===== config.mk =====
export PLATFORM = asap7
export DESIGN_NAME = grid_error_loader
export DESIGN_NICKNAME = d
export VERILOG_FILES = /design/src/rtl/grid_error_loader.sv
export SDC_FILE = /design/constraint.sdc
export NUM_CORES = 1
export LEC_CHECK = 0
export ABC_CLOCK_PERIOD_IN_PS = 2010
export BUFFER_PORTS_ARGS = -buffer_cell BUFx2_ASAP7_75t_R
export CORE_AREA = 1.2 1.2 54.2 54.4
export CORNER = TC
export CTS_CLUSTER_DIAMETER = 50
export DETAILED_ROUTE_END_ITERATION = 8
export DIE_AREA = 0 0 55.4 55.6
export HOLD_SLACK_MARGIN = 10.0
export PLACE_DENSITY = 0.47
export SKIP_CTS_REPAIR_TIMING = 1
export SLEW_MARGIN = 20
export SYNTH_ARGS = -nofsm -noshare
export SYNTH_HDL_FRONTEND = slang
export SYNTH_SLANG_ARGS = --single-unit
export TNS_END_PERCENT = 100

===== constraint.sdc =====
# times in ps, capacitances in fF
create_clock -name i_clk -period 2010 [get_ports i_clk]
set_clock_uncertainty 5 [all_clocks]
set_input_delay 100.5 -clock i_clk [delete_from_list [all_inputs] [get_ports i_clk]]
set_output_delay 100.5 -clock i_clk [all_outputs]
set_load 3 [all_outputs]

===== src/rtl/grid_error_loader.sv =====
// grid_error_loader
//   Fills the 8x8 grid-region error window scanned by the stroke-placement
//   max-search. Accepts 64 raster-ordered (reference, canvas) RGB pixel pairs,
//   computes a per-pixel colour error for each pair, buffers all 64 errors and
//   presents the window, its area error sum and a stroke-needed flag through a
//   valid/ready handshake.
//
//   Optional feature macro: GRID_ERR_SQUARE_EN
//     undefined : error = |dR| + |dG| + |dB|        (0..765)
//     defined   : error = dR^2 + dG^2 + dB^2        (0..195075)
//
// Ports
//   i_clk           clock, rising edge
//   i_rst           synchronous active-high reset
//   i_start         begin loading a new window (honoured only in IDLE)
//   i_valid         pixel pair valid
//   o_ready         pixel pair accepted this cycle when i_valid is high
//   i_ref_rgb       reference pixel {R,G,B}
//   i_canvas_rgb    canvas pixel {R,G,B}
//   o_busy          block is not idle
//   o_region_valid  window complete and stable
//   i_region_ready  downstream consumes the window
//   o_region        element [r][c] at bits (r*8+c)*ERR_W +: ERR_W
//   o_area_err      sum of all 64 elements
//   o_need_stroke   (o_area_err >> 6) > THRESH
//
// state | meaning
// ------+----------------------------------------------------------
// IDLE  | waiting for i_start; window contents retained
// LOAD  | accepting pixel pairs, one element per accept
// HOLD  | window complete, o_region_valid high until consumed

module grid_error_loader #(
  parameter int GRID   = 8,
  parameter int ERR_W  = 24,
  parameter int THRESH = 16
) (
  input  logic                       i_clk,
  input  logic                       i_rst,
  input  logic                       i_start,
  input  logic                       i_valid,
  output logic                       o_ready,
  input  logic [23:0]                i_ref_rgb,
  input  logic [23:0]                i_canvas_rgb,
  output logic                       o_busy,
  output logic                       o_region_valid,
  input  logic                       i_region_ready,
  output logic [GRID*GRID*ERR_W-1:0] o_region,
  output logic [ERR_W-1:0]           o_area_err,
  output logic                       o_need_stroke
);

  localparam int N = GRID * GRID;

`ifdef GRID_ERR_SQUARE_EN
  localparam int PIX_W = 18;
`else
  localparam int PIX_W = 10;
`endif

  typedef enum logic [1:0] {
    ST_IDLE = 2'd0,
    ST_LOAD = 2'd1,
    ST_HOLD = 2'd2
  } state_t;

  state_t           state_q, state_d;
  logic [5:0]       index_q;
  logic [ERR_W-1:0] acc_q;
  logic [ERR_W-1:0] acc_next;
  logic             need_q;
  logic [ERR_W-1:0] window_q [N];

  logic             accept;
  logic [7:0]       d_r, d_g, d_b;
  logic [PIX_W-1:0] pix_err;
  logic [ERR_W-1:0] pix_err_ext;

  function automatic logic [7:0] abs_diff(input logic [7:0] a, input logic [7:0] b);
    return (a >= b) ? (a - b) : (b - a);
  endfunction

  // per-pixel error
  always_comb begin
    d_r = abs_diff(i_ref_rgb[23:16], i_canvas_rgb[23:16]);
    d_g = abs_diff(i_ref_rgb[15:8],  i_canvas_rgb[15:8]);
    d_b = abs_diff(i_ref_rgb[7:0],   i_canvas_rgb[7:0]);
`ifdef GRID_ERR_SQUARE_EN
    pix_err = PIX_W'({8'd0, d_r} * {8'd0, d_r})
            + PIX_W'({8'd0, d_g} * {8'd0, d_g})
            + PIX_W'({8'd0, d_b} * {8'd0, d_b});
`else
    pix_err = PIX_W'(d_r) + PIX_W'(d_g) + PIX_W'(d_b);
`endif
    pix_err_ext = ERR_W'(pix_err);
  end

  assign accept   = (state_q == ST_LOAD) && i_valid;
  assign acc_next = acc_q + pix_err_ext;

  // next state / outputs
  always_comb begin
    state_d = state_q;
    o_ready = 1'b0;
    case (state_q)
      ST_IDLE: begin
        if (i_start) state_d = ST_LOAD;
      end
      ST_LOAD: begin
        o_ready = 1'b1;
        if (i_valid && (index_q == 6'd63)) state_d = ST_HOLD;
      end
      ST_HOLD: begin
        // i_start is deliberately not looked at here, so a start coinciding
        // with the handshake still lands in IDLE.
        if (i_region_ready) state_d = ST_IDLE;
      end
      default: state_d = ST_IDLE;
    endcase
  end

  always_ff @(posedge i_clk) begin
    if (i_rst) begin
      state_q <= ST_IDLE;
      index_q <= '0;
      acc_q   <= '0;
      need_q  <= 1'b0;
      for (int i = 0; i < N; i++) window_q[i] <= '0;
    end else begin
      state_q <= state_d;
      if ((state_q == ST_IDLE) && i_start) begin
        index_q <= '0;
        acc_q   <= '0;
        need_q  <= 1'b0;
      end
      if (accept) begin
        window_q[index_q] <= pix_err_ext;
        acc_q             <= acc_next;
        index_q           <= index_q + 6'd1;
        // tracked on every accept so it is already settled on entry to HOLD
        need_q            <= (acc_next >> 6) > ERR_W'(THRESH);
      end
    end
  end

  for (genvar g = 0; g < N; g++) begin : g_region
    assign o_region[g*ERR_W +: ERR_W] = window_q[g];
  end

  assign o_busy         = (state_q != ST_IDLE);
  assign o_region_valid = (state_q == ST_HOLD);
  assign o_area_err     = acc_q;
  assign o_need_stroke  = need_q;

endmodule


==> results of run 1 <==
==> worst register-to-register path, stage delays in order, from the launching register on <==
cell and delay (ps):
DFFHQNx1 60, INVx1 27, AND3x1 98, AND3x1 90
AND3x1 95, NAND2x1 95, OAI21x1 28
==> final cells by class <==
type | count | area share
multi-input cells | 1906 | 0.351
repair buffers | 772 | 0.103
clock inverters | 12 | 0.00499
inverters | 738 | 0.0570
well taps | 590 | 0.0304
flip-flops and latches | 673 | 0.347
clock buffers | 63 | 0.0374
tie cells | 896 | 0.0692
==> metal layers <==
layer | GRT usage | vias to the layer above | routed length, microns
M7 | 0 | - | 0
M6 | 0 | 0 | 0
M5 | 0.0181 | 0 | 942
M4 | 0.0250 | 973 | 1750
M3 | 0.129 | 2790 | 8220
M2 | 0.152 | 20400 | 7230
M1 | - | 13400 | -
==> where the power goes <==
part	switching (mW)	internal [mW]	leakage, nW	total (mW)
sequential	0.00247	0.402	147	0.404
combinational	0.495	0.115	353	0.610
clock	0.159	0.238	35.8	0.396
==> placed cells by master (no fill, tap or decap), types with 3 or more instances in the layout <==
cell type / Yosys / routed
DFFHQNx1: 673 / 673
BUFx2: 1116 / 726
XNOR2x2: 38 / 38
XOR2x2: 12 / 12
OA21x2: 22 / 22
BUFx6f: 2 / 10
OR3x1: 674 / 674
BUFx10: 0 / 3
OA211x2: 16 / 16
NOR2x1: 43 / 43
AOI21x1: 21 / 21
AO221x1: 8 / 7
NAND2x1: 89 / 89
AO32x1: 10 / 10
BUFx24: 0 / 41
BUFx3: 2 / 39
OAI21x1: 656 / 656
OA31x2: 7 / 7
MAJx2: 45 / 45
TIELOx1: 1 / 896
OR4x1: 13 / 13
OR2x2: 33 / 33
AOI211x1: 5 / 5
INVx1: 738 / 737
AO21x1: 42 / 42
BUFx16f: 0 / 7
AND2x2: 75 / 75
AND4x1: 7 / 7
BUFx4f: 0 / 8
INVx3: 0 / 3
FAx1: 16 / 16
AND3x1: 51 / 51
OAI22x1: 7 / 7
==> final timing paths <==
kind	slack, ps	start	end
setup / recovery	947	i_ref_rgb[8]	o_area_err[17]
hold / removal	41	i_region_ready	state_q[1]
setup reg to reg	1489	state_q[0]	window_q[47][8]
hold reg to reg	48	o_area_err[2]	o_area_err[2]
==> state kept, by name, indices dropped and copies added (netlist names) <==
signal,count
o_need_stroke,1
index_q,6
o_area_err,24
state_q,2
window_q,640
==> logic make-up (layout without fill, tap and decap cells) <==
family,Yosys count,count (layout)
buffers and inverters,1862,1585
adders and majority gates,61,61
AOI/OAI and AO/OA,803,803
DFF,673,673
and+or+nand+nor,990,990
other,1,896
xor gates and xnor gates,52,52
==> run_results.csv, run 1 <==
group,metric,value,unit
run_status,status,"finished, final reports clean",
worst_setup_path,crit_slowest_cell,"FAx1",
synthesis,synth.ff_latch_count,673,
final_layout,core_occupancy_in_the_finished_layout,0.202,
synthesis,netlist.top_cell.by_area,"DFFHQNx1",
final_layout,area_growth_syn_to_layout,11.1,%
clock_tree,cts_inserted_buffers,41,
synthesis,yosys_most_used_dff,"DFFHQNx1",
final_layout,fillers,12000,
sta,tightest_slew,248,ps
clock_tree,tritoncts,"built",
final_layout,layoutNonFillerInstCount,5650,
final_layout,area.sequential,196,sq um
synthesis,synth-xor-area-share,0.0164,
pwr,pwr_density_cell,2490,mW/mm^2
synthesis,syn_inst,4442,
drt,post_drt_wl_per_cell,3.21,microns
sta,slew_violations,0,
grt,grt_overflow,0,
clock_tree,cts_sinks,673,
grt,grt_util_all_layers,0.0663,
placement,io_buffer_count,720,
sta,period_minus_slack,1063,ps
worst_setup_path,timing.critical_path.arrival,1135,ps
placement,dp.final_hpwl,13700,microns
worst_setup_path,timing.critical_path.max_delay_family,"adder cells",
run,cap_viol_max_count,0,
synthesis,syn-mean-instance-area,0.115,sq um
grt,wire_length_of_the_first_global_routing_pass,24300,microns
drt,drtIter0Drc,775,
synthesis,post-synth-top-area-fraction,0.385,
die,die_span_in_y,55.6,microns
pwr,fin_total_pwr,1.41,mW
sta,post-route-period-util,0.529,
synthesis,synth_simple_gate_area_frac,0.171,
synthesis,synthTopCellsByArea,"DFFHQNx1 (39%), BUFx2 (16%), OAI21x1 (15%)",
sta,rsz0062_at_grt,"false",
sta,hold_violations,0,
clock_tree,insertion_delay,88,ps
die,dieWidth,55.4,microns
drt,vias,37600,
sta,report.final.setup_viol,0,
clock_tree,clkTransAtPathRegs,17,ps
clock_tree,clock_tree.buffer_depth,3,
worst_setup_path,path_depth,27,
final_layout,multiInputGateArea,199,sq um
die,fp.dieArea,0.00308,sq mm
drt,detail_route.drc_violations,0,
worst_setup_path,critPathCaptureType,"register",
die,std_cell_rows,196,
sta,fin_worst_hold_slack,41.2,ps
synthesis,synth-seq-area-share,0.385,
worst_setup_path,worst_path_largest_cell_delay,133,ps
die,io_pins,1617,
worst_setup_path,crit_path_category,"input pin to register",
placement,placed_cell_area,541,sq um
sta,max_clock_freq,940,MHz
pwr,power.ir.vdd_worst,1.78,mV
final_layout,nets,5097,
final_layout,layout_cell_share_with_drive_strength_beyond_1,0.218,
synthesis,post_synth_fa_ha_maj_area_fraction,0.0180,
sta,setup_total_negative_slack,0,ps
worst_setup_path,r2r.worst_path.cells,6,
synthesis,synth_cell_types,42,
synthesis,dominant_combinational_cell_family_by_area_after_synthesis,"buffers and inverters",
placement,post-place-ws,851,ps
grt,grt_start_max_net_pins,108,
placement,gp_congestion,0.550,
drt,route.final.wire_length,18100,microns
synthesis,synth-compound-area-share,0.185,
worst_setup_path,cp_max_fo,22,
synthesis,synth.most_common_cell,"BUFx2",
worst_setup_path,worst_setup_sp_type,"input pin",
drt,detail-route-antenna-nets,0,
clock_tree,h-tree-depth,2,
clock_tree,ctsRootBufferMaster,"BUFx16f",
die,design.core.area,0.00280,sq mm
synthesis,yosys_warnings,1,
placement,dp_cells,5572,
grt,first_global_vias,34300,
synthesis,mappedNetlistArea,510,sq um
pwr,static-leakage-power,536,nW
sta,timing.final.ws_setup,947,ps
hold_path,holdPathStages,3,
die,floorplan.initialDensity,0.182,
synthesis,ys_async_sr_fraction,0,
hold_path,worst_hold_path_type,"input pin to register",
sta,maxSlewHeadroom,0.225,
synthesis,synthTopCellsByCount,"BUFx2 (1116), INVx1 (738), OR3x1 (674), DFFHQNx1 (673), OAI21x1 (656)",
drt,firstDrtPassIters,4,
final_layout,antenna_cells_inserted,0,
worst_setup_path,worst-path-buf-inv,4,
worst_setup_path,crit_required,2081,ps
drt,vias_per_cell,6.65,
final_layout,design_area,566,sq um
Note: power is estimated with default switching activity, not from simulation.
==> run 2: changes to the inputs <==
--- a/config.mk
+++ b/config.mk
@@ -5,7 +5,7 @@
 export SDC_FILE = /design/constraint.sdc
 export NUM_CORES = 1
 export LEC_CHECK = 0
-export ABC_CLOCK_PERIOD_IN_PS = 2010
+export ABC_CLOCK_PERIOD_IN_PS = 890
 export BUFFER_PORTS_ARGS = -buffer_cell BUFx2_ASAP7_75t_R
 export CORE_AREA = 1.2 1.2 54.2 54.4
 export CORNER = TC
@@ -13,7 +13,7 @@
 export DETAILED_ROUTE_END_ITERATION = 8
 export DIE_AREA = 0 0 55.4 55.6
 export HOLD_SLACK_MARGIN = 10.0
-export PLACE_DENSITY = 0.47
+export PLACE_DENSITY = 0.48
 export SKIP_CTS_REPAIR_TIMING = 1
 export SLEW_MARGIN = 20
 export SYNTH_ARGS = -nofsm -noshare
==> constraint.sdc (replaced) <==
# times in ps, capacitances in fF
create_clock -name i_clk -period 890 [get_ports i_clk]
set_clock_uncertainty 5 [all_clocks]
set_input_delay 44.5 -clock i_clk [delete_from_list [all_inputs] [get_ports i_clk]]
set_output_delay 44.5 -clock i_clk [all_outputs]
set_load 3 [all_outputs]
==> run 2 against run 1 <==
Sequential share of layout area is 0.44 points lower; critical path depth decreased by 1; total power rose by 140%; utilization up 0.26 points; cell area rose by 1.3%; critical endpoint unchanged.
==> run_results.csv, run 2 (same netlist as run 1, synthesis figures left out) <==
group,metric,value,unit
worst_setup_path,worst_path_largest_cell_delay,110,ps
clock_tree,clock_tree.buffer_depth,3,
final_layout,layout_commonest_cell,"TIELOx1",
grt,grt_overflow,0,
drt,vias,38000,
worst_setup_path,critical_path.most_common_cell,"MAJx2",
sta,report.final.setup_viol,0,
worst_setup_path,crit_required,961,ps
final_layout,nets,5168,
worst_setup_path,crit_slowest_cell,"FAx1",
grt,grt_start_max_net_pins,147,
sta,post-route-period-util,0.969,
drt,detail-route-antenna-nets,0,
pwr,static-leakage-power,547,nW
die,io_pins,1617,
worst_setup_path,timing.critical_path.arrival,933,ps
worst_setup_path,critPathCaptureType,"register",
final_layout,core_occupancy_in_the_finished_layout,0.205,
clock_tree,h-tree-depth,2,
die,die_span_in_y,55.6,microns
worst_setup_path,worst_setup_sp_type,"input pin",
clock_tree,insertion_delay,94,ps
hold_path,worst_hold_path_type,"input pin to register",
drt,post_drt_wl_per_cell,3.17,microns
clock_tree,cts_sinks,673,
clock_tree,clkTransAtPathRegs,16,ps
run_status,status,"finished, final reports clean",
worst_setup_path,cp_max_fo,11,
sta,hold_violations,0,
die,dieWidth,55.4,microns
sta,max_clock_freq,1160,MHz
drt,firstDrtPassIters,4,
final_layout,largest_register,"window_q",
drt,vias_per_cell,6.65,
final_layout,largest_reg_flops,640,
placement,io_buffer_count,720,
sta,maxSlewHeadroom,0.180,
sta,rsz0062_at_grt,"false",
worst_setup_path,crit_path_category,"input pin to register",
grt,wire_length_of_the_first_global_routing_pass,24400,microns
drt,detail_route.drc_violations,0,
clock_tree,ctsRootBufferMaster,"BUFx16f",
final_layout,final_cell_mix,"TIELOx1 (896), INVx1 (734), BUFx2 (729)",
pwr,power.ir.vdd_worst,4.99,mV
final_layout,antenna_cells_inserted,0,
sta,slew_violations,0,
grt,first_global_vias,35000,
drt,drtIter0Drc,832,
sta,tightest_slew,263,ps
drt,route.final.wire_length,18100,microns
final_layout,area_growth_syn_to_layout,12.5,%
final_layout,layoutNonFillerInstCount,5718,
die,design.core.area,0.00280,sq mm
run,cap_viol_max_count,0,
placement,gp_congestion,0.549,
die,fp.dieArea,0.00308,sq mm
sta,period_minus_slack,862,ps
die,floorplan.initialDensity,0.182,
final_layout,layout_cell_share_with_drive_strength_beyond_1,0.230,
placement,dp.final_hpwl,13700,microns
clock_tree,cts_inserted_buffers,42,
grt,grt_util_all_layers,0.0663,
pwr,pwr_density_cell,5830,mW/mm^2
clock_tree,tritoncts,"built",
die,std_cell_rows,196,
placement,dp_cells,5636,
[run 2: changes by cell type in the layout (fill, tap and decap cells not counted), sizes merged]
cell,previous run,this run
BUF,835,902
CKINVDC,6,5
INV,744,746
[run 2: through the flow]
stage / area [sq um] / TNS, ps / power (mW) / setup slack, ps / hold WS [ps]
after detailed placement: 548 / -468 / 2.46 / -54.0 / 47.9
after CTS: 572 / 0 / 3.34 / 42.4 / -42.8
final: 574 / 0 / 3.34 / 27.5 / 32.0
after floorplan: 549 / -14.8 / 2.06 / -11.5 / 46.4
after global routing: 574 / 0 / 3.47 / 7.63 / 25.9
after global placement: 548 / -280 / 2.45 / -41.7 / 47.8
[run 2: layout make-up]
cell class              count  area (sq um)
flip-flops and latches    673           196
clock buffers              60          21.3
tie cells                 896          39.2
fillers                 12100          2230
inverters                 738          32.4
clock inverters            13          2.77
repair buffers            842          65.4
well taps                 590          17.2
multi-input cells        1906           199
[run 2: final timing paths]
| check | start | endpoint | slack, ps | cells after the start |
|---|---|---|---|---|
| max | i_ref_rgb[16] | o_area_err[17] | 28 | 26 |
| min | i_start | state_q[0] | 32 | 4 |
| max reg2reg | state_q[0] | window_q[40][7] | 332 | 6 |
| min reg2reg | o_area_err[2] | o_area_err[2] | 48 | 1 |
[run 2: critical path: cells and delay by family]
family          cells  cell delay, ps
fa+ha+maj           6             264
compound gates      8             248
simple gates        7             230
xor+xnor            3             106
buf+inv             2              32
[run 2: per-layer routing]
| layer | vias to the layer above | routed length [microns] | track usage |
|---|---|---|---|
| M1 | 13600 | - | - |
| M6 | 0 | 0 | 0 |
| M2 | 20400 | 7110 | 0.151 |
| M3 | 3029 | 7980 | 0.126 |
| M5 | 2 | 1010 | 0.0196 |
| M4 | 983 | 2020 | 0.0294 |
| M7 | - | 0 | 0 |
[run 2: where the power goes]
part           internal [mW]  leakage (nW)  total, mW  switching, mW
Clock                  0.544          36.5      0.906          0.362
Combinational          0.371           363       1.52           1.15
Sequential             0.907           147      0.913        0.00570
Total                   1.82           547       3.34           1.52
==> run 3: changes to the inputs <==
--- a/constraint.sdc
+++ b/constraint.sdc
@@ -3,4 +3,4 @@
 set_clock_uncertainty 5 [all_clocks]
 set_input_delay 44.5 -clock i_clk [delete_from_list [all_inputs] [get_ports i_clk]]
 set_output_delay 44.5 -clock i_clk [all_outputs]
-set_load 3 [all_outputs]
+set_load 10 [all_outputs]
==> run 3 against run 2 <==
Setup slack improved by 7.5 ps; sequential cell count did not move; count of clock-buffer cells in the layout fell by 5; largest power group unchanged; clock power fell by 3.3%; first-iteration DRC count fell by 9.6%; wire length barely moved; cell area fell by 0.24%; global-route usage barely moved; sequential share of layout area rose by 0.084 points.
==> run_results.csv, run 3 (same netlist as run 1, synthesis figures left out) <==
group,metric,value,unit
run_status,status,"finished, final reports clean",
drt,firstDrtPassIters,4,
worst_setup_path,worst-path-buf-inv,7,
final_layout,core_occupancy_in_the_finished_layout,0.204,
die,floorplan.initialDensity,0.182,
grt,grt_overflow,0,
hold_path,worst_hold_path_type,"input pin to register",
die,io_pins,1617,
die,dieWidth,55.4,microns
worst_setup_path,reg2reg_setup_slack,335,ps
drt,route.final.wire_length,18100,microns
grt,wire_length_of_the_first_global_routing_pass,24500,microns
worst_setup_path,timing.critical_path.max_delay_family,"adder cells",
run,cap_viol_max_count,0,
drt,vias_per_cell,6.62,
final_layout,layout_commonest_cell,"TIELOx1",
sta,post-route-period-util,0.961,
grt,fraction_of_m3_tracks_used_by_global_routing,0.128,
final_layout,final_cell_mix,"TIELOx1 (896), INVx1 (734), BUFx2 (730)",
worst_setup_path,crit_required,951,ps
pwr,static-leakage-power,544,nW
worst_setup_path,r2r-end,"window_q[40][4]",
hold_path,hold_path_startpoint,"i_rst",
die,fp.dieArea,0.00308,sq mm
worst_setup_path,r2r-start,"state_q[0]",
sta,hold_violations,0,
worst_setup_path,critical_path_destination,"window_q[61][9]",
final_layout,layoutNonFillerInstCount,5723,
grt,globalRoutem2Util,0.150,
clock_tree,cts_sinks,673,
die,die_span_in_y,55.6,microns
sta,report.final.setup_viol,0,
grt,first_global_vias,35000,
worst_setup_path,crit_path_category,"input pin to register",
worst_setup_path,critPathCaptureType,"register",
drt,detail-route-antenna-nets,0,
drt,vias,37900,
worst_setup_path,critical_path.most_common_cell,"MAJx2",
clock_tree,h-tree-depth,2,
sta,max_clock_freq,1170,MHz
worst_setup_path,timing.critical_path.arrival,916,ps
die,std_cell_rows,196,
clock_tree,ctsRootBufferMaster,"BUFx16f",
final_layout,area_growth_syn_to_layout,12.3,%
pwr,pwr_density_cell,6060,mW/mm^2
clock_tree,clock_tree.buffer_depth,3,
sta,slew_violations,0,
drt,detail_route.drc_violations,0,
drt,post_drt_wl_per_cell,3.17,microns
placement,post-place-ws,-38.3,ps
sta,tightest_slew,241,ps
sta,period_minus_slack,855,ps
worst_setup_path,cp_max_fo,25,
placement,io_buffer_count,720,
final_layout,nets,5171,
worst_setup_path,path_depth,25,
worst_setup_path,worst_path_largest_cell_delay,99,ps
grt,grt_start_max_net_pins,84,
final_layout,largest_register,"window_q",
worst_setup_path,worst_setup_sp_type,"input pin",
die,design.core.area,0.00280,sq mm
clock_tree,tritoncts,"built",
final_layout,layout_cell_share_with_drive_strength_beyond_1,0.230,
placement,dp.final_hpwl,13800,microns
grt,grtUsagem4,0.0289,
grt,grt_most_used_layer,"M2",
final_layout,antenna_cells_inserted,0,
final_layout,largest_reg_flops,640,
clock_tree,clkTransAtPathRegs,17,ps
worst_setup_path,r2r.worst_path.cells,6,
placement,dp_cells,5639,
sta,rsz0062_at_grt,"false",
sta,fin_worst_hold_slack,19.8,ps
clock_tree,insertion_delay,91,ps
sta,maxSlewHeadroom,0.248,
worst_setup_path,crit_slowest_cell,"FAx1",
clock_tree,cts_inserted_buffers,42,
worst_setup_path,crit_path_launch,"i_ref_rgb[16]",
drt,drtIter0Drc,752,
placement,gp_congestion,0.550,
grt,grt_util_all_layers,0.0664,
sta,timing.final.ws_setup,35.0,ps
pwr,power.ir.vdd_worst,6.10,mV
[run 3: cell count changes in the layout (fill, tap and decap cells not counted), moves of 3 or more]
cell    previous run  this run
BUFx24            44        39
BUFx3             97       105
BUFx4f             7         4
INVx8              2         5
[run 3: power by group]
part / switching [mW] / internal [mW] / total [mW]
combinational: 1.34 / 0.336 / 1.68
sequential: 0.00572 / 0.907 / 0.913
clock: 0.363 / 0.513 / 0.876
total: 1.71 / 1.76 / 3.47
[run 3: cell type report]
type / count / area [sq um]
fill: 12100 / 2230
clock inverter: 20 / 3.50
tap: 590 / 17.2
timing repair buffer: 845 / 64.7
inverter: 738 / 32.4
tie: 896 / 39.2
multi-input combinational: 1906 / 199
clock buffer: 55 / 19.8
sequential: 673 / 196
[run 3: per-layer routing]
metal,wire length (microns),up-vias
M1,-,13600
M2,7040,20300
M6,0,2
M4,2010,973
M7,0,-
M3,8130,2977
M5,939,4
[run 3: worst reg2reg max path, delay by kind of cell (launching register included)]
family	cells	stage delay, ps
buffers and inverters	1	27
AOI/OAI and AO/OA	1	33
and+or+nand+nor	4	408
DFF	1	59
[run 3: worst min path at each step]
stage | to | slack [ps] | depth (start not counted)
3_3_place_gp | o_area_err[2] | 48 | 1
3_5_place_dp | o_area_err[2] | 48 | 1
6_report | window_q[35][8] | 20 | 4
4_1_cts | state_q[1] | -31 | 3
5_1_grt | window_q[35][8] | 15 | 4
2_1_floorplan | o_area_err[2] | 46 | 1
[run 3: metrics by stage]
step / power, mW / instance area [sq um] / TNS [ps]
floorplan: 2.25 / 549 / -16.0
global placement: 2.64 / 548 / -265
detailed placement: 2.65 / 548 / -465
CTS: 3.50 / 571 / 0
global route: 3.60 / 572 / 0
finish: 3.47 / 572 / 0
